[config.mk]
export PLATFORM = ihp-sg13g2
export DESIGN_NAME = ps2_mouse_tracker
export DESIGN_NICKNAME = d
export VERILOG_FILES = /design/src/rtl/ps2_mouse_tracker_pkg.sv /design/src/rtl/ps2_rx_byte.sv /design/src/rtl/ps2_mouse_tracker.sv
export SDC_FILE = /design/constraint.sdc
export NUM_CORES = 1
export LEC_CHECK = 0
export BUFFER_PORTS_ARGS = -buffer_cell sg13g2_buf_2
export CORE_MARGIN = 20
export CORE_UTILIZATION = 30
export CTS_BUF_LIST = sg13g2_buf_4 sg13g2_buf_8
export DETAILED_ROUTE_END_ITERATION = 7
export GPL_ROUTABILITY_DRIVEN = 1
export PLACE_DENSITY = 0.51
export SYNTH_ARGS = -nofsm -noshare
export SYNTH_HDL_FRONTEND = slang
export SYNTH_SLANG_ARGS = --single-unit
export TNS_END_PERCENT = 50
[constraint.sdc]
create_clock -name clk -period 1.82 [get_ports clk]
set_input_delay 0.364 -clock clk [delete_from_list [all_inputs] [get_ports clk]]
set_output_delay 0.364 -clock clk [all_outputs]
set_load 0.01 [all_outputs]
[src/rtl/ps2_mouse_tracker_pkg.sv]
// Shared PS/2 command bytes, control-FSM encoding and screen bounds
// used by the mouse tracker and the VGA/object machines.
package ps2_mouse_tracker_pkg;

  localparam logic [7:0] PS2_CMD_ENABLE = 8'hF4;
  localparam logic [7:0] PS2_ACK        = 8'hFA;

  localparam int SCREEN_W_PX = 640;
  localparam int SCREEN_H_PX = 480;

  typedef enum logic [2:0] {
    ST_INHIBIT,
    ST_TX_BITS,
    ST_TX_ACK,
    ST_WAIT_FA,
    ST_RUN
  } ctrl_state_t;

  function automatic logic odd_parity(input logic [7:0] b);
    return ~(^b);
  endfunction

endpackage

[src/rtl/ps2_rx_byte.sv]
// PS/2 pad synchroniser, falling-edge detector and 11-bit receive framer
// with odd-parity check and idle timeout.
module ps2_rx_byte
  import ps2_mouse_tracker_pkg::*;
#(
  parameter int TIMEOUT_CYCLES = 200000
) (
  input  logic       clk,
  input  logic       rstn,
  input  logic       ps2_clk_i,
  input  logic       ps2_data_i,
  input  logic       en,
  input  logic       pkt_pending,
  output logic [7:0] data_byte,
  output logic       byte_valid,
  output logic       err,
  output logic       timeout,
  output logic       fall_edge,
  output logic       data_sync
);

  localparam int IW = $clog2(TIMEOUT_CYCLES + 1);

  logic [1:0]    clk_sync;
  logic [1:0]    dat_sync;
  logic          clk_prev;
  logic [3:0]    bit_idx;
  logic [7:0]    sr;
  logic          par;
  logic [IW-1:0] idle;
  logic          at_stop;
  logic          frame_ok;
  logic          bad_start;

  assign fall_edge  = clk_prev & ~clk_sync[1];
  assign data_sync  = dat_sync[1];
  assign data_byte  = sr;
  assign at_stop    = en & fall_edge & (bit_idx == 4'd10);
  assign frame_ok   = data_sync & (par == odd_parity(sr));
  assign bad_start  = en & fall_edge & (bit_idx == 4'd0) & data_sync;
  // Idle timeout only matters while a frame or a packet is half-received.
  assign timeout    = en & ~fall_edge & (idle == '0) & ((bit_idx != 4'd0) | pkt_pending);
  assign byte_valid = at_stop & frame_ok;
  assign err        = bad_start | (at_stop & ~frame_ok) | timeout;

  always_ff @(posedge clk or negedge rstn) begin
    if (!rstn) begin
      clk_sync <= '0;
      dat_sync <= '0;
      clk_prev <= 1'b0;
      bit_idx  <= '0;
      sr       <= '0;
      par      <= 1'b0;
      idle     <= '0;
    end else begin
      clk_sync <= {clk_sync[0], ps2_clk_i};
      dat_sync <= {dat_sync[0], ps2_data_i};
      clk_prev <= clk_sync[1];

      if (fall_edge || timeout) idle <= IW'(TIMEOUT_CYCLES - 1);
      else if (idle != '0)      idle <= idle - IW'(1);

      if (!en || timeout) begin
        bit_idx <= '0;
      end else if (fall_edge) begin
        if (bit_idx == 4'd0) begin
          if (!data_sync) bit_idx <= 4'd1;
        end else if (bit_idx <= 4'd8) begin
          sr      <= {data_sync, sr[7:1]};
          bit_idx <= bit_idx + 4'd1;
        end else if (bit_idx == 4'd9) begin
          par     <= data_sync;
          bit_idx <= bit_idx + 4'd1;
        end else begin
          bit_idx <= '0;
        end
      end
    end
  end

endmodule

[src/rtl/ps2_mouse_tracker.sv]
// PS/2 mouse front end: enables streaming, then turns 3-byte packets into a
// screen-clamped cursor position and button state.
//
// state      | meaning
// INHIBIT    | hold PS/2 clock low before a host transmit
// TX_BITS    | shift 0xF4 + parity + stop out on device clock falls
// TX_ACK     | wait for the device line-ack (data low on a clock fall)
// WAIT_FA    | wait for the 0xFA acknowledge byte
// RUN        | assemble movement packets and update the cursor
module ps2_mouse_tracker
  import ps2_mouse_tracker_pkg::*;
#(
  parameter int SCREEN_W       = SCREEN_W_PX,
  parameter int SCREEN_H       = SCREEN_H_PX,
  parameter int INIT_X         = 320,
  parameter int INIT_Y         = 240,
  parameter int INHIBIT_CYCLES = 15000,
  parameter int TIMEOUT_CYCLES = 200000
) (
  input  logic       clk,
  input  logic       rstn,
  input  logic       ps2_clk_i,
  input  logic       ps2_data_i,
  output logic       ps2_clk_oe,
  output logic       ps2_data_oe,
  output logic [9:0] mousex,
  output logic [9:0] mousey,
  output logic       mousepush,
  output logic       mouseright,
  output logic       packet_valid,
  output logic       init_done,
  output logic       frame_err
);

  localparam int TMAX = (INHIBIT_CYCLES > TIMEOUT_CYCLES) ? INHIBIT_CYCLES : TIMEOUT_CYCLES;
  localparam int TW   = $clog2(TMAX + 1);
  localparam logic [9:0] TX_FRAME = {1'b1, odd_parity(PS2_CMD_ENABLE), PS2_CMD_ENABLE};
  localparam logic signed [11:0] X_MAX = 12'(SCREEN_W - 1);
  localparam logic signed [11:0] Y_MAX = 12'(SCREEN_H - 1);

  ctrl_state_t  state;
  logic [TW-1:0] tmr;
  logic [3:0]   tx_idx;
  logic [1:0]   byte_idx;
  logic [5:0]   hdr;      // {y_ovf, x_ovf, y_sign, x_sign, right, left}
  logic [7:0]   dx_lo;

  logic [7:0]   rx_byte;
  logic         rx_valid, rx_err, rx_timeout, fall_edge, data_sync, rx_en;
  logic signed [11:0] dx, dy, nx, ny;
  logic [9:0]   nx_c, ny_c;

  assign rx_en = (state == ST_WAIT_FA) || (state == ST_RUN);

  ps2_rx_byte #(.TIMEOUT_CYCLES(TIMEOUT_CYCLES)) u_rx (
    .clk        (clk),
    .rstn       (rstn),
    .ps2_clk_i  (ps2_clk_i),
    .ps2_data_i (ps2_data_i),
    .en         (rx_en),
    .pkt_pending(byte_idx != 2'd0),
    .data_byte  (rx_byte),
    .byte_valid (rx_valid),
    .err        (rx_err),
    .timeout    (rx_timeout),
    .fall_edge  (fall_edge),
    .data_sync  (data_sync)
  );

  // PS/2 y grows upward, screen y grows downward.
  always_comb begin
    dx = hdr[4] ? 12'sd0 : {{4{hdr[2]}}, dx_lo};
    dy = hdr[5] ? 12'sd0 : {{4{hdr[3]}}, rx_byte};
    nx = $signed({2'b00, mousex}) + dx;
    ny = $signed({2'b00, mousey}) - dy;
    if (nx[11])          nx_c = '0;
    else if (nx > X_MAX) nx_c = X_MAX[9:0];
    else                 nx_c = nx[9:0];
    if (ny[11])          ny_c = '0;
    else if (ny > Y_MAX) ny_c = Y_MAX[9:0];
    else                 ny_c = ny[9:0];
  end

  always_ff @(posedge clk or negedge rstn) begin
    if (!rstn) begin
      state        <= ST_INHIBIT;
      tmr          <= TW'(INHIBIT_CYCLES);
      tx_idx       <= '0;
      byte_idx     <= '0;
      hdr          <= '0;
      dx_lo        <= '0;
      ps2_clk_oe   <= 1'b0;
      ps2_data_oe  <= 1'b0;
      mousex       <= 10'(INIT_X);
      mousey       <= 10'(INIT_Y);
      mousepush    <= 1'b0;
      mouseright   <= 1'b0;
      packet_valid <= 1'b0;
      init_done    <= 1'b0;
      frame_err    <= 1'b0;
    end else begin
      packet_valid <= 1'b0;
      frame_err    <= rx_err;
      case (state)
        ST_INHIBIT: begin
          if (tmr == '0) begin
            ps2_clk_oe  <= 1'b0;
            ps2_data_oe <= 1'b1;
            tx_idx      <= '0;
            state       <= ST_TX_BITS;
          end else begin
            ps2_clk_oe <= 1'b1;
            tmr        <= tmr - TW'(1);
          end
        end
        ST_TX_BITS: begin
          if (fall_edge) begin
            ps2_data_oe <= ~TX_FRAME[tx_idx];
            if (tx_idx == 4'd9) begin
              tmr   <= TW'(TIMEOUT_CYCLES - 1);
              state <= ST_TX_ACK;
            end else begin
              tx_idx <= tx_idx + 4'd1;
            end
          end
        end
        ST_TX_ACK: begin
          if (fall_edge && !data_sync) begin
            tmr   <= TW'(TIMEOUT_CYCLES - 1);
            state <= ST_WAIT_FA;
          end else if (tmr == '0) begin
            frame_err   <= 1'b1;
            ps2_clk_oe  <= 1'b1;
            ps2_data_oe <= 1'b0;
            tmr         <= TW'(INHIBIT_CYCLES - 1);
            state       <= ST_INHIBIT;
          end else begin
            tmr <= tmr - TW'(1);
          end
        end
        ST_WAIT_FA: begin
          if (rx_valid && rx_byte == PS2_ACK) begin
            init_done <= 1'b1;
            byte_idx  <= '0;
            state     <= ST_RUN;
          end else if (rx_timeout || (tmr == '0 && !fall_edge)) begin
            frame_err  <= 1'b1;
            ps2_clk_oe <= 1'b1;
            tmr        <= TW'(INHIBIT_CYCLES - 1);
            state      <= ST_INHIBIT;
          end else if (fall_edge) begin
            tmr <= TW'(TIMEOUT_CYCLES - 1);
          end else begin
            tmr <= tmr - TW'(1);
          end
        end
        ST_RUN: begin
          if (rx_timeout) begin
            byte_idx <= '0;
          end else if (rx_valid) begin
            case (byte_idx)
              2'd0: begin
                // Header bit 3 is always set; anything else is a misaligned byte.
                if (rx_byte[3]) begin
                  hdr      <= {rx_byte[7:4], rx_byte[1:0]};
                  byte_idx <= 2'd1;
                end
              end
              2'd1: begin
                dx_lo    <= rx_byte;
                byte_idx <= 2'd2;
              end
              default: begin
                mousex       <= nx_c;
                mousey       <= ny_c;
                mousepush    <= hdr[0];
                mouseright   <= hdr[1];
                packet_valid <= 1'b1;
                byte_idx     <= 2'd0;
              end
            endcase
          end
        end
        default: state <= ST_INHIBIT;
      endcase
    end
  end

endmodule

[ihp-sg13g2_excerpts/config.mk]
# Excerpt of ihp-sg13g2/config.mk
# A value set with ?= is a default, which the design's own settings replace.
export DONT_USE_CELLS += \
sg13g2_lgcp_1 \
sg13g2_sighold \
sg13g2_slgcp_1 \
sg13g2_dfrbp_2
export MIN_ROUTING_LAYER    ?= Metal2
export MAX_ROUTING_LAYER    ?= Metal5
[ihp-sg13g2_excerpts/tech.lef]
# Excerpt of ihp-sg13g2/lef/sg13g2_tech.lef
LAYER Metal1
  TYPE ROUTING ;
  DIRECTION HORIZONTAL ;
  PITCH 0.42 ;
  WIDTH 0.16 ;
END Metal1
LAYER Metal2
  TYPE ROUTING ;
  DIRECTION VERTICAL ;
  PITCH 0.48 ;
  WIDTH 0.20 ;
END Metal2
LAYER Metal3
  TYPE ROUTING ;
  DIRECTION HORIZONTAL ;
  PITCH 0.42 ;
  WIDTH 0.20 ;
END Metal3
LAYER Metal4
  TYPE ROUTING ;
  DIRECTION VERTICAL ;
  PITCH 0.48 ;
  WIDTH 0.20 ;
END Metal4
LAYER Metal5
  TYPE ROUTING ;
  DIRECTION HORIZONTAL ;
  PITCH 0.42 ;
  WIDTH 0.20 ;
END Metal5
# Excerpt of ihp-sg13g2/lef/sg13g2_stdcell.lef
SITE CoreSite
  CLASS CORE ;
  SIZE 0.48 BY 3.78 ;
END CoreSite
[ihp-sg13g2_excerpts/setRC.tcl]
# Excerpt of ihp-sg13g2/setRC.tcl
# Resistance in kohm and capacitance in pF, per um of wire. Final timing uses extracted values instead.
set_layer_rc -layer Metal2 -resistance 2.53519E-03 -capacitance 1.69121E-04
set_layer_rc -layer Metal3 -resistance 1.54329E-03 -capacitance 1.82832E-04
set_layer_rc -layer Metal4 -resistance 6.31424E-04 -capacitance 1.66454E-04
set_layer_rc -layer Metal5 -resistance 6.84051E-04 -capacitance 8.57431E-05
set_wire_rc -signal -resistance 2.07259E-03 -capacitance 1.73072E-04
set_wire_rc -clock -resistance 2.48603E-03 -capacitance 1.44812E-04
[ihp-sg13g2_excerpts/cells.lib]
/* Parts of the Liberty data used for synthesis and timing (excerpt, values as in the source).
   Cells: for some kinds of gate, the type with the most total area after synthesis (run 1). Some
   cells of the worst setup path after layout (run 1) are included. Some of that path's arcs have
   their delay table, in full. Where several tables fit an arc's edges, the slowest sets its delay;
   tables that set no delay on this path are left out. Further tables are examples, with their first
   few index points only. Everything else is left out. */
/* ihp-sg13g2/lib/sg13g2_stdcell_typ_1p20V_25C.lib */
library (sg13g2_stdcell_typ_1p20V_25C) {
  delay_model : table_lookup;
  capacitive_load_unit (1,pf);
  leakage_power_unit : "1pW";
  time_unit : "1ns";
  voltage_unit : "1V";
  input_threshold_pct_fall : 50;
  input_threshold_pct_rise : 50;
  nom_temperature : 25;
  nom_voltage : 1.2;
  output_threshold_pct_fall : 50;
  output_threshold_pct_rise : 50;
  slew_lower_threshold_pct_fall : 20;
  slew_lower_threshold_pct_rise : 20;
  slew_upper_threshold_pct_fall : 80;
  slew_upper_threshold_pct_rise : 80;
  operating_conditions (sg13g2_stdcell_typ_1p20V_25C) {
    process : 1;
    temperature : 25;
    voltage : 1.2;
  }
  power_lut_template (POWER_7x7ds1) {
    variable_1 : input_transition_time;
    variable_2 : total_output_net_capacitance;
  }
  lu_table_template (TIMING_DELAY_7x7ds1) {
    variable_1 : input_net_transition;
    variable_2 : total_output_net_capacitance;
  }
  power_lut_template (passive_POWER_7x1ds1) {
    variable_1 : input_transition_time;
  }
  cell (sg13g2_a21oi_1) {
    area : 9.072;
    cell_leakage_power : 114.477;
    pin (Y) {
      direction : "output";
      function : "!((A1*A2)+B1)";
    }
    pin (A1) {
      direction : "input";
      capacitance : 0.00301392;
    }
    pin (A2) {
      direction : "input";
      capacitance : 0.00304949;
    }
    pin (B1) {
      direction : "input";
      capacitance : 0.00287829;
    }
  }
  cell (sg13g2_a221oi_1) {
    area : 14.5152;
    pin (Y) {
      direction : "output";
      function : "!((A1*A2)+(B1*B2)+C1)";
      timing () {
        related_pin : "B2";
        timing_sense : negative_unate;
        timing_type : combinational;
        when : "(A1 * !A2 * B1 * !C1)";
        cell_rise (TIMING_DELAY_7x7ds1) {
          index_1 ("0.0186, 0.0966, 0.174, 0.3294, 0.6408, 1.263, 2.5074");
          index_2 ("0.001, 0.0234, 0.039, 0.0648, 0.108, 0.18, 0.3");
          values ( \
            "0.107336, 0.3069, 0.444153, 0.670791, 1.05023, 1.68157, 2.73412", \
            "0.136267, 0.33759, 0.475176, 0.70241, 1.08132, 1.71433, 2.76564", \
            "0.157489, 0.364341, 0.502094, 0.729024, 1.10886, 1.74051, 2.79396", \
            "0.190059, 0.415989, 0.55627, 0.784059, 1.16386, 1.79589, 2.8489", \
            "0.23475, 0.5061, 0.657984, 0.894278, 1.27707, 1.90975, 2.9628", \
            "0.292029, 0.639331, 0.81966, 1.08393, 1.48967, 2.13348, 3.18669", \
            "0.375875, 0.83052, 1.06028, 1.38107, 1.84952, 2.54799, 3.6347" \
          );
        }
      }
    }
    pin (A1) {
      direction : "input";
      capacitance : 0.00296655;
    }
    pin (A2) {
      direction : "input";
      capacitance : 0.00300247;
    }
    pin (B1) {
      direction : "input";
      capacitance : 0.00292453;
    }
    pin (B2) {
      direction : "input";
      capacitance : 0.00302059;
    }
    pin (C1) {
      direction : "input";
      capacitance : 0.0028559;
    }
  }
  cell (sg13g2_and3_1) {
    area : 12.7008;
    pin (X) {
      direction : "output";
      function : "(A*B*C)";
      timing () {
        related_pin : "A";
        timing_sense : positive_unate;
        timing_type : combinational;
        cell_fall (TIMING_DELAY_7x7ds1) {
          index_1 ("0.0186, 0.0966, 0.174, 0.3294, 0.6408, 1.263, 2.5074");
          index_2 ("0.001, 0.0234, 0.039, 0.0648, 0.108, 0.18, 0.3");
          values ( \
            "0.0603311, 0.11736, 0.152359, 0.209954, 0.305861, 0.465554, 0.731839", \
            "0.0950463, 0.153547, 0.18865, 0.246168, 0.342223, 0.501956, 0.768754", \
            "0.117302, 0.177467, 0.212699, 0.270265, 0.366204, 0.526106, 0.792165", \
            "0.148083, 0.212674, 0.248002, 0.305694, 0.401699, 0.561547, 0.82798", \
            "0.188985, 0.262033, 0.298036, 0.355207, 0.450967, 0.610199, 0.876677", \
            "0.238122, 0.325056, 0.362373, 0.420243, 0.516256, 0.675306, 0.940994", \
            "0.29496, 0.403625, 0.446033, 0.507632, 0.604822, 0.764567, 1.03049" \
          );
        }
      }
    }
    pin (A) {
      direction : "input";
      capacitance : 0.00253572;
    }
    pin (B) {
      direction : "input";
      capacitance : 0.00251441;
    }
    pin (C) {
      direction : "input";
      capacitance : 0.00252248;
    }
  }
  cell (sg13g2_dfrbpq_1) {
    area : 48.9888;
    cell_leakage_power : 510.516;
    pin (Q) {
      direction : "output";
      function : "IQ";
    }
    pin (CLK) {
      direction : "input";
      capacitance : 0.00276968;
      internal_power () {
        rise_power (passive_POWER_7x1ds1) {
          index_1 ("0.0186, 0.0966");
          values ( \
            "0.0110468, 0.0106605" \
          );
        }
      }
    }
    pin (D) {
      direction : "input";
      capacitance : 0.00141962;
    }
    pin (RESET_B) {
      direction : "input";
      capacitance : 0.00508666;
    }
    ff (IQ,IQN) {
      clear : "RESET_B'";
      clocked_on : "CLK";
      next_state : "D";
    }
  }
  cell (sg13g2_nand2_1) {
    area : 7.2576;
    cell_leakage_power : 81.2456;
    pin (Y) {
      direction : "output";
      function : "!(A*B)";
    }
    pin (A) {
      direction : "input";
      capacitance : 0.00288593;
    }
    pin (B) {
      direction : "input";
      capacitance : 0.00297812;
    }
  }
  cell (sg13g2_nor2_1) {
    area : 7.2576;
    cell_leakage_power : 82.9235;
    pin (Y) {
      direction : "output";
      function : "!(A+B)";
    }
    pin (A) {
      direction : "input";
      capacitance : 0.00304068;
    }
    pin (B) {
      direction : "input";
      capacitance : 0.00291906;
    }
  }
  cell (sg13g2_o21ai_1) {
    area : 9.072;
    cell_leakage_power : 126.64;
    pin (Y) {
      direction : "output";
      function : "!((A1+A2)*B1)";
      internal_power () {
        related_pin : "B1";
        rise_power (POWER_7x7ds1) {
          index_1 ("0.0186, 0.0966");
          index_2 ("0.001, 0.0234");
          values ( \
            "0.00172614, 0.00224959", \
            "0.00156982, 0.00200902" \
          );
        }
      }
    }
    pin (A1) {
      direction : "input";
      capacitance : 0.00337155;
    }
    pin (A2) {
      direction : "input";
      capacitance : 0.0033406;
    }
    pin (B1) {
      direction : "input";
      capacitance : 0.00320963;
    }
  }
}
# Word level (Yosys, flattened, before mapping)
# Memories as Yosys holds them, arrays and structs flattened.
# Cells that the tools add are included.
[totals]
mem_bits_ro = 16
word_cells = 184
out_inout_bits = 27
memories = 1
register_bits = 104
[memory_table]
columns = ["memory", "depth", "width", "read_ports", "rd_clocked_by_memory_dff", "wr", "line_no", "text"]
rows = [
  ["(no name shown)", 16, 1, 1, 0, 0, "ps2_mouse_tracker.sv:118", "ps2_data_oe <= ~TX_FRAME[tx_idx];"],
]
[op_classes]
bitwise = 25
add_sub_neg = 6
order_cmp = 4
reduce_logical = 40
mux = 61
eq_ne = 25
[op_table]
columns = ["operator", "count"]
rows = [
  ["two-way mux 18 bit", 10],
  ["case mux 18 bit (4 select lines)", 1],
  ["two-way mux 10 bit", 4],
  ["zero test 18 bit", 2],
  ["two-way mux 4 bit", 9],
  ["subtractor 18 x 1 -> 18 bit (second input constant)", 2],
  ["AND reduction 5 bit", 5],
  ["two-way mux 12 bit", 2],
  ["two-way mux 3 bit", 7],
  ["AND reduction 4 bit", 5],
  ["nonzero test 18 bit", 1],
  ["two-way mux 1 bit", 17],
  ["!= test 2 bit (second input constant)", 8],
  ["case mux 3 bit (5 select lines)", 1],
  ["adder 11 x 12 -> 12 bit", 1],
  ["== test 4 bit (second input constant)", 3],
  ["> comparator 12 x 10 -> 1 bit (second input constant)", 1],
  ["> comparator 12 x 11 -> 1 bit (second input constant)", 1],
  ["subtractor 11 x 12 -> 12 bit", 1],
  ["bitwise AND 1 bit", 11],
  ["NOT 1 bit", 11],
  ["nonzero test 2 bit", 5],
  ["!= test 3 bit (second input constant)", 3],
  ["adder 4 x 1 -> 4 bit (second input constant)", 2],
  ["29 further kinds", 48],
]

# Longest topological paths before layout
# Gate-level depths: netlist (run 1).
[depth]
word_depth = 11
ltp_mapped = 14
depth_no_buf = 10

# By module
# From an unflattened synthesis (run 1), not the netlist that was laid out.
[unflattened]
cells_unflattened = 796
hier_area_um2 = 11798.6
[modules_own_cells]
columns = ["module", "cells_per_inst", "area_each_um2", "n_inst", "seq_area_each_um2"]
rows = [
  ["ps2_mouse_tracker", 614, 8467.4, 1, 3282.2],
  ["ps2_rx_byte", 182, 3331.2, 1, 1763.6],
]

# Worst setup path after synthesis (run 1)
# No wires, ideal clock.
[synth_timing]
path_kind = "reg2reg"
start = "reg u_rx.sr[0] (netlist: u_rx.data_byte[0])"
end = "reg mousey[1]"
path_slack_ns = 0.011
stages_incl_launch_ff = 14
period_less_slack_ns = 1.809
n_path_buf = 3
required_ns = 1.688
setup_ns = 0.132
t_arrival_ns = 1.677
cell_sequence = "dfrbpq_1 -> buf_8 -> nor2b_2 -> a221oi_1 -> nand4_1 -> and3_1 -> buf_4 -> xnor2_1 -> mux2_1 -> o21ai_1 -> a22oi_1 -> buf_4 -> o21ai_1 -> a22oi_1"
[synth_between]
elab_chain_cells = 6
elab_cells_between_ends = 11
cone_classes = "add/sub: 1; order compare: 1; eq/ne: 1; mux: 3; bitwise: 3; reduce/logical: 2"
[synth_lines]
columns = ["element", "line_no", "text"]
rows = [
  ["start, declared", "ps2_rx_byte.sv:28", "logic [7:0] sr;"],
  ["start signal, assigned", "ps2_rx_byte.sv:69", "sr <= {data_sync, sr[7:1]};"],
  ["branches (longest 6 deep; another with subtractor 11 x 12 -> 12 bit)", "-", ""],
  ["end signal, assigned", "ps2_mouse_tracker.sv:95", "mousey <= 10'(INIT_Y);"],
  ["end signal, assigned", "ps2_mouse_tracker.sv:175", "mousey <= ny_c;"],
  ["end, declared", "ps2_mouse_tracker.sv:27", "output logic [9:0] mousey,"],
]
# Parallel ways; which one is timed is not known.
# A chain may end at the register's enable or synchronous reset.

# Final worst setup path (run 1)
[layout_timing]
start = "reg u_rx.sr[0] (netlist: u_rx.data_byte[0])"
end = "reg mousey[5]"
# The elaborated chain is that of the path after synthesis.

# Use of the excerpt's cells after synthesis (run 1)
[synth_cell_usage]
columns = ["lib_cell", "count", "total_area_um2"]
rows = [
  ["dfrbpq_1", 103, 5045.8],
  ["o21ai_1", 87, 789.3],
  ["a21oi_1", 64, 580.6],
  ["nor2_1", 76, 551.6],
  ["nand2_1", 64, 464.5],
  ["a221oi_1", 9, 130.6],
  ["and3_1", 9, 114.3],
  ["types not in the excerpt (28)", 371, 3931.5],
  ["all cells", 783, 11608.2],
]

# Slew, load and delay along the final worst setup path (run 1)
# With extracted wires. A load is pins plus wire; the timer also models wire resistance, so a delay can differ from the table's value at that load.
[layout_path_start]
path_kind = "reg2reg"
launch_clk_at_ns = 0.2329
[layout_arcs]
columns = ["lib_cell", "arc", "edge_in_out", "input_wire_delay_ns", "input_transition_ns", "fanout", "output_load_pF", "cell_delay_ns"]
rows = [
  ["dfrbpq_2", "CLK to Q", "rise to fall", 0.0000, 0.0352, 3, 0.0092, 0.1860],
  ["nor2b_2", "B_N to Y", "fall to fall", 0.0001, 0.0281, 4, 0.0175, 0.0960],
  ["a221oi_1", "B2 to Y", "fall to rise", 0.0004, 0.0431, 3, 0.0118, 0.2126],
  ["nand4_1", "C to Y", "rise to fall", 0.0001, 0.2072, 2, 0.0078, 0.1877],
  ["and3_1", "A to X", "fall to fall", 0.0000, 0.1350, 2, 0.0117, 0.1344],
  ["xnor2_1", "A to Y", "fall to rise", 0.0001, 0.0482, 3, 0.0170, 0.1602],
  ["mux2_1", "S to X", "rise to fall", 0.0002, 0.1757, 2, 0.0089, 0.2167],
  ["o21ai_1", "A1 to Y", "fall to rise", 0.0001, 0.0508, 1, 0.0065, 0.1172],
  ["a22oi_1", "A1 to Y", "rise to fall", 0.0001, 0.0988, 2, 0.0157, 0.1463],
  ["buf_4", "A to X", "fall to fall", 0.0002, 0.1192, 5, 0.0232, 0.1227],
  ["buf_1", "A to X", "fall to fall", 0.0004, 0.0347, 1, 0.0052, 0.0698],
  ["a21oi_1", "B1 to Y", "fall to rise", 0.0001, 0.0261, 1, 0.0036, 0.0628],
  ["a21oi_1", "B1 to Y", "rise to fall", 0.0000, 0.0618, 1, 0.0021, 0.0376],
]
[layout_path_end]
t_arrival_ns = 1.9846
required_ns = 1.9310
path_slack_ns = -0.0536

==> flow_metrics.tcl, run 1 <==
set metrics [dict create \
    run_status "complete, but fails checks" \
    failed_checks "max-fanout violations, negative setup slack" \
    hold_viol 0 \
    setup-tns-final_ps -296 \
    ant_nets 0 \
    yosysUniqueCellTypes 35 \
    power_density_nw_per_um2 332 \
    worstPathMaxFanout 5 \
    critical_path_class "reg -> reg" \
    fmax_mhz 534 \
    start_util_pct 30.7 \
    fin_ws_ps -53.6 \
    synth_top_area_share_pct 43.5 \
    syn_inst 783 \
    grt_overflow 0 \
    drive_gt1_share_pct 12.0 \
    rsz0062_at_grt "true" \
    boundaryPins 31 \
    core_area_um2 37800 \
    worst_pin_slew_ps 316 \
    synth_fp_nets 787 \
    drv_fanout 1 \
    arrival_ps 1980 \
    cts_hold_buffers 0 \
    path_clk_slew_ps 40 \
    synth_area_leader_cell "dfrbpq_1" \
    synthTopCellsByArea "dfrbpq_1 43%, o21ai_1 6.8%, a21oi_1 5.0%, nor2_1 4.8%, nand2_1 4.0%" \
    post-synth-top-count-cell "dfrbpq_1" \
    gp_congestion 0.471 \
    synthTopCellsByCount "103 x dfrbpq_1, 87 x o21ai_1, 76 x nor2_1, 64 x a21oi_1, 64 x nand2_1" \
    dp.cells 894 \
    htree_levels 4 \
    die_w_um 237 \
    grt_pass1_wl_mm 36.6 \
    ir_drop_uv 9100 \
    cts-root-buf "buf_8" \
    max_slew_margin_pct 87.4 \
    leakage_nw 1590 \
    ys_seq_elements 103 \
    numCtsBuffers 17 \
    syn_to_final_growth_pct 14.1 \
    finalMaxSlewViolations 0 \
    vias_per_cell 6.07 \
    postSynthAreaPerCell_um2 14.8 \
    cp-start-kind "flop" \
    die_height_um 237 \
    track_usage_pct 5.51 \
    cts_buffer_depth 2 \
    worstPathRequired_ps 1930 \
    grt_pass1_vias 6015 \
    grt_max_degree 17 \
    yosysSeqAreaShare_pct 43.5 \
    nNetsFinal 947 \
    ys_warn_count 1 \
    setup_viol 8 \
    well_tap_count 0 \
    drv_cap 0 \
    drtIter0Drc 218 \
    clkSinkCount 103 \
    via_count 5765 \
    worst_setup_path_end_kind "flop" \
    dp_hpwl_mm 17.4 \
    final_cells 950 \
    fin_crit_ps 1870 \
    cts_tree "done" \
    clock_latency_ps 240 \
    fillerInstances 2505 \
    skew_ps 14.6 \
    post_drt_wl_per_cell_um 23.7 \
    drc 0 \
    die-area_um2 56000 \
    min_period_over_period_pct 103 \
    routed_wl_mm 22.5 \
    firstDrtPassIters 4 \
    antennaDiodeCount 0 \
    hold_class "reg -> reg" \
    num_rows 51 \
    portBuffers 29 \
    syn_area_um2 11600 \
    antenna_found_initial 0 \
    synth_ff_type "dfrbpq_1" \
]
==> layout make-up <==
class | instances | area (um2) | share of cell area, %
inverter | 35 | 191 | 1.44
tie | 1 | 7.26 | 0.0548
multi-input combinational | 592 | 5920 | 44.7
sequential | 103 | 5050 | 38.2
clock inverter | 9 | 49.0 | 0.370
timing repair buffer | 193 | 1620 | 12.2
clock buffer | 17 | 401 | 3.03
==> what timing repair did <==
action                     4_1_cts  5_1_grt
setup endpoints to repair       17       43
pin swaps                        9       37
setup buffers                    7       23
resized for setup                4       27
==> metrics by stage <==
step / setup WS (ps) / instance area (um2) / util (%) / total power [mW] / hold slack, ps
finish: -53.6 / 13200 / 35.0 / 4.40 / 193
floorplan: 11.3 / 11600 / - / 3.10 / 184
global route: -238 / 13200 / 35.0 / 4.54 / 138
global placement: -58.6 / 12400 / 32.8 / 3.16 / 186
CTS: 0.587 / 12900 / 34.2 / 4.46 / 189
detailed placement: -51.3 / 12400 / 32.8 / 3.15 / 185
==> cell usage in the layout, fill, tap and decap left out, drive strengths merged, types with 16 or more instances in the layout <==
cell type and count:
buf 210, dfrbpq 103, o21ai 87, nor2 76
nand2 67, a21oi 66, nor3 49, inv 44
nand2b 31, nor2b 24, nand3 23, xnor2 22
mux2 20, or2 16
==> power by group <==
part | switching, mW | internal, mW
clock network | 0.582 | 0.696
registers | 0.00989 | 3.03
logic | 0.0552 | 0.0259
total | 0.647 | 3.75
==> critical path: stages (launching register included) <==
cell	delay, ps
dfrbpq_2	190
nor2b_2	100
a221oi_1	210
nand4_1	190
and3_1	130
xnor2_1	160
mux2_1	220
o21ai_1	120
a22oi_1	150
buf_4	120
buf_1	70
a21oi_1	60
a21oi_1	40
==> metal layers <==
| metal | global-route usage (%) | vias up | routed length (um) | share of wire, % |
|---|---|---|---|---|
| Metal1 | - | 3116 | - | - |
| Metal2 | 12.8 | 2606 | 11600 | 52 |
| Metal3 | 9.53 | 43 | 10600 | 47 |
| Metal4 | 0 | 0 | 297 | 1.3 |
| Metal5 | 0 | - | 0 | 0 |
==> final timing paths <==
kind / end / slack (ps) / cells past startpoint / startpoint
setup / recovery: mousey[5] / -50 / 12 / u_rx.data_byte[0]
hold / removal: u_rx.dat_sync[1] / 190 / 0 / u_rx.dat_sync[0]
setup reg to reg: mousey[5] / -50 / 12 / u_rx.data_byte[0]
hold reg to reg: u_rx.dat_sync[1] / 190 / 0 / u_rx.dat_sync[0]
max in group asynchronous: tx_idx[1] / 990 / 3 / rstn
min in group asynchronous: u_rx.idle[9] / 370 / 1 / rstn
==> logic make-up (layout without fill, tap and decap cells) <==
family	count (synthesis)	count (layout)	share of synthesized area (%)
AOI/OAI and AO/OA	186	186	15.7
xor gates and xnor gates	30	30	3.75
buffers and inverters	87	254	6.14
DFF	103	103	43.5
muxes	20	20	3.13
other	1	1	0.0625
and+or+nand+nor	356	356	27.8
==> registers in the layout (all words and copies together) (netlist names), 6 cells and up <==
register,flops
tmr,18
u_rx.idle,18
mousex,10
mousey,9
dx_lo,8
u_rx.data_byte,8
hdr,6
Note: power is estimated with default switching activity, not from simulation.
==> inputs of run 2 (changes only) <==
--- a/config.mk
+++ b/config.mk
@@ -7,11 +7,12 @@
 export LEC_CHECK = 0
 export BUFFER_PORTS_ARGS = -buffer_cell sg13g2_buf_2
 export CORE_MARGIN = 20
-export CORE_UTILIZATION = 30
+export CORE_UTILIZATION = 50
 export CTS_BUF_LIST = sg13g2_buf_4 sg13g2_buf_8
+export CTS_CLUSTER_SIZE = 6
 export DETAILED_ROUTE_END_ITERATION = 7
 export GPL_ROUTABILITY_DRIVEN = 1
-export PLACE_DENSITY = 0.51
+export PLACE_DENSITY = 0.75
 export SYNTH_ARGS = -nofsm -noshare
 export SYNTH_HDL_FRONTEND = slang
 export SYNTH_SLANG_ARGS = --single-unit
==> flow_metrics.tcl, run 2 (synthesis results as in run 1) <==
set metrics [dict create \
    run_status "complete, but fails checks" \
    failed_checks "max-fanout violations, negative setup slack" \
    cp_top_family "simple AND/OR/NAND/NOR gates" \
    drive_gt1_share_pct 14.0 \
    nNetsFinal 942 \
    vias_per_cell 6.54 \
    dp_slack_ps -112 \
    final_common_cell "buf_1" \
    seq_power_share_pct 69.4 \
    max_slew_margin_pct 86.6 \
    hold_class "reg -> reg" \
    leakage_nw 641 \
    ir_drop_uv 11400 \
    drv_fanout 1 \
    antenna_found_initial 0 \
    setup-tns-final_ps -300 \
    min_period_over_period_pct 102 \
    worstPathMaxFanout 6 \
    grt_max_degree 17 \
    cp-start-kind "flop" \
    gp_congestion 0.488 \
    firstDrtPassIters 4 \
    clock_latency_ps 240 \
    rsz0062_at_grt "true" \
    pwr-share-comb_pct 1.8 \
    well_tap_count 0 \
    cts_buffer_depth 2 \
    path_clk_slew_ps 30 \
    die_height_um 192 \
    portBuffers 29 \
    grt_pass1_vias 5808 \
    reg.largest.list "tmr: 18 flops, u_rx.idle: 18 flops, mousex: 10 flops" \
    ant_nets 0 \
    cts_tree "done" \
    routed_wl_mm 22.6 \
    hold_slack_ps 189 \
    worst_pin_slew_ps 336 \
    fin_ws_ps -39.0 \
    grt_overflow 0 \
    cts_hold_buffers 0 \
    start_util_pct 51.8 \
    die-area_um2 37000 \
    drc 0 \
    arrival_ps 1970 \
    critical_path_class "reg -> reg" \
    fin_crit_ps 1860 \
    hold_viol 0 \
    die_w_um 192 \
    layout_common_cells "127 x buf_1, 96 x dfrbpq_1, 87 x o21ai_1, 72 x nor2_1, 62 x nand2_1" \
    track_usage_pct 7.98 \
    grt_pass1_wl_mm 35.3 \
    crit_chain "nor2b_2, a221oi_1, nand4_1, and3_1, buf_1, buf_1, a21o_1, nand4_1, buf_2, or3_1, buf_1, nand4_1, nand3_1" \
    fmax_mhz 538 \
    slowest_delay_ps 210 \
    power_density_nw_per_um2 329 \
    drtIter0Drc 431 \
    htree_levels 4 \
    p_sw_uw 636 \
    worst_setup_path_end_kind "flop" \
    antennaDiodeCount 0 \
    dp_hpwl_mm 16.5 \
    clkSinkCount 103 \
    sw_frac_of_total_pct 14.5 \
    core_area_um2 22400 \
    setup_viol 17 \
    numCtsBuffers 17 \
    clkPwrFrac_pct 28.8 \
    drv_cap 0 \
    via_count 6177 \
    p_int_mw 3.75 \
    ff2ff_setup_slack_ps -40 \
    boundaryPins 31 \
    worstPathRequired_ps 1930 \
    slowest_stage "dfrbpq_2" \
    post_drt_wl_per_cell_um 23.9 \
    cts-root-buf "buf_8" \
    syn_to_final_growth_pct 14.9 \
    crit_buf_inv 4 \
    skew_ps 6.79 \
    num_rows 39 \
    finalMaxSlewViolations 0 \
]
==> run 2: path summary, 6_finish.rpt <==
kind                              startpoint                to  cells after the start
setup / recovery           u_rx.data_byte[0]         mousey[2]                     13
hold / removal              u_rx.dat_sync[0]  u_rx.dat_sync[1]                      0
setup reg to reg           u_rx.data_byte[0]         mousey[2]                     13
hold reg to reg             u_rx.dat_sync[0]  u_rx.dat_sync[1]                      0
max in group asynchronous               rstn         mousex[6]                      3
min in group asynchronous               rstn  u_rx.clk_sync[1]                      2
==> run 2: power groups by stage <==
stage	Clock [mW]	Combinational (mW)	Sequential, mW
finish	1.26	0.0777	3.05
global route	1.37	0.0868	3.05
CTS	1.29	0.0782	3.04
detailed placement	0	0.0781	3.07
global placement	0	0.0739	3.07
floorplan	0	0.0289	3.07
==> run 2: area by class of cell <==
class / count / area [um2]
tie cells: 1 / 7.26
repair buffers: 188 / 1620
fillers: 1202 / 9090
inverters: 35 / 191
flip-flops and latches: 103 / 5060
clock buffers: 17 / 401
clock inverters: 9 / 49.0
multi-input cells: 592 / 6010
==> run 2: stage by stage <==
stage | total power, mW | std cells | cell area, um2 | utilization (%)
floorplan | 3.10 | 783 | 11600 | -
global placement | 3.15 | 863 | 12100 | 54.1
detailed placement | 3.15 | 863 | 12100 | 54.1
CTS | 4.41 | 906 | 12700 | 56.8
global route | 4.50 | 945 | 13300 | 59.5
finish | 4.39 | 945 | 13300 | 59.5
==> run 2: layer usage <==
layer   wire length, um  track usage [%]  vias up
Metal1                -                -     3109
Metal2            12400             20.9     2845
Metal3             9150             12.0      223
Metal4             1120           0.0973        0
Metal5                0                0        -
==> run 2: what timing repair did <==
| action | 4_1_cts | 5_1_grt |
|---|---|---|
| setup buffers | 17 | 39 |
| gates resized for setup | 10 | 58 |
| setup endpoints to repair | 16 | 44 |
| pin swaps | 12 | 45 |
==> inputs of run 3 (changes only) <==
--- a/config.mk
+++ b/config.mk
@@ -13,6 +13,7 @@
 export DETAILED_ROUTE_END_ITERATION = 7
 export GPL_ROUTABILITY_DRIVEN = 1
 export PLACE_DENSITY = 0.75
+export REMOVE_ABC_BUFFERS = 1
 export SYNTH_ARGS = -nofsm -noshare
 export SYNTH_HDL_FRONTEND = slang
 export SYNTH_SLANG_ARGS = --single-unit
==> flow_metrics.tcl, run 3 (synthesis results as in run 1) <==
set metrics [dict create \
    run_status "complete, but fails checks" \
    failed_checks "max-fanout violations" \
    cp-start-kind "flop" \
    path_clk_slew_ps 30 \
    max_slew_margin_pct 83.6 \
    r2r-end "mousey[1]" \
    well_tap_count 0 \
    worstPathRequired_ps 1920 \
    start_util_pct 51.8 \
    finalMaxSlewViolations 0 \
    slowest_delay_ps 220 \
    cts-root-buf "buf_8" \
    dp_hpwl_mm 16.8 \
    drive_gt1_share_pct 12.7 \
    leakage_nw 643 \
    final_common_cell "buf_1" \
    cts_hold_buffers 0 \
    fmax_mhz 550 \
    cts_buffer_depth 2 \
    numCtsBuffers 17 \
    whs_path_depth 0 \
    layout_common_cells "124 x buf_1, 94 x dfrbpq_1, 87 x o21ai_1, 71 x nor2_1, 62 x nand2_1" \
    syn_to_final_growth_pct 13.7 \
    rsz0062_at_grt "true" \
    hold_end "u_rx.dat_sync[1]" \
    wirelength_metal2_mm 12.0 \
    post_drt_wl_per_cell_um 23.9 \
    ff2ff_setup_slack_ps 2 \
    clkSinkCount 103 \
    worstHoldStart "u_rx.dat_sync[0]" \
    die_w_um 192 \
    skew_ps 13.2 \
    fin_crit_ps 1820 \
    critical_path_class "reg -> reg" \
    fin_ws_ps 1.55 \
    worst_setup_path_end_kind "flop" \
    grt_pass1_wl_mm 35.3 \
    antennaDiodeCount 0 \
    setup_viol 0 \
    clock_latency_ps 240 \
    cts_tree "done" \
    worst_r2r_path_depth 11 \
    dp_slack_ps -45.1 \
    via_count 6125 \
    firstDrtPassIters 4 \
    gp_congestion 0.472 \
    portBuffers 29 \
    arrival_ps 1920 \
    power_density_nw_per_um2 331 \
    die-area_um2 37000 \
    grt_overflow 0 \
    slowest_stage "a221oi_1" \
    ant_nets 0 \
    grt_pass1_vias 5882 \
    wl_metal3_mm 9.33 \
    nNetsFinal 934 \
    dr_wl_metal4_mm 1.08 \
    routed_wl_mm 22.4 \
    worst_pin_slew_ps 411 \
    num_rows 39 \
    vias_per_cell 6.54 \
    antenna_found_initial 0 \
    reg.largest.list "tmr: 18 flops, u_rx.idle: 18 flops, mousex: 10 flops" \
    drv_fanout 1 \
    hold_slack_ps 195 \
    core_area_um2 22400 \
    drv_cap 0 \
    track_usage_pct 8.03 \
    crit_chain "nor2b_2, a221oi_1, nand4_1, and3_1, xnor2_1, mux2_1, o21ai_1, a22oi_1, buf_4, o21ai_1, a22oi_1" \
    die_height_um 192 \
    htree_levels 4 \
    hold_viol 0 \
    min_period_over_period_pct 99.9 \
    hold_class "reg -> reg" \
    drtIter0Drc 405 \
    grt_max_degree 17 \
    drc 0 \
    r2r-start "u_rx.data_byte[0]" \
    worstPathMaxFanout 8 \
    boundaryPins 31 \
    ir_drop_uv 4720 \
]
-- run 3: how the worst max path moves through the flow --
stage | startpoint | endpoint
after floorplan | u_rx.data_byte[2] | tmr[11]
after global placement | u_rx.idle[9] | tmr[4]
after detailed placement | u_rx.data_byte[2] | mousey[6]
after CTS | u_rx.data_byte[0] | mousey[6]
after global routing | u_rx.data_byte[0] | mousey[1]
final | u_rx.data_byte[0] | mousey[1]
-- run 3: stage by stage --
step / instance area (um2) / total power [mW] / setup TNS [ps] / util (%) / std cells
final: 13200 / 4.37 / 0 / 58.8 / 937
after global routing: 13200 / 4.48 / -1250 / 58.8 / 937
after CTS: 12700 / 4.39 / 0 / 56.7 / 905
after detailed placement: 12200 / 3.15 / -150 / 54.3 / 869
after global placement: 12200 / 3.15 / 0 / 54.3 / 869
after floorplan: 11100 / 3.10 / -5130 / - / 731
-- run 3: worst max-delay path, delay by kind of cell, from the launching register on --
kind | cells | cell delay, ps
mux | 1 | 210
compound gates | 5 | 620
buf+inv | 1 | 120
flops | 1 | 200
simple gates | 3 | 410
xor+xnor | 1 | 140
-- run 3: final cells by class --
class | count | area, um2
Tie cell | 1 | 7.26
Timing Repair Buffer | 180 | 1520
Sequential cell | 103 | 5060
Inverter | 35 | 191
Clock inverter | 9 | 49.0
Fill cell | 1225 | 9240
Multi-Input combinational cell | 592 | 5970
Clock buffer | 17 | 401
-- run 3: layer usage --
metal	part of all wire [%]	GRT usage, %
Metal3	42	12.2
Metal4	4.8	0.0973
Metal2	54	20.8
Metal5	0.0045	0
-- run 3: repair_timing --
item	CTS	global route
resized for setup	2	50
pin swaps	6	47
setup buffers	10	35
endpoints found under the setup margin	8	39
-- run 3: power breakdown --
part / total [mW] / internal, mW / switching (mW)
Sequential: 3.05 / 3.03 / 0.0155
Combinational: 0.0795 / 0.0242 / 0.0552
Clock: 1.24 / 0.695 / 0.546
Total: 4.37 / 3.75 / 0.617
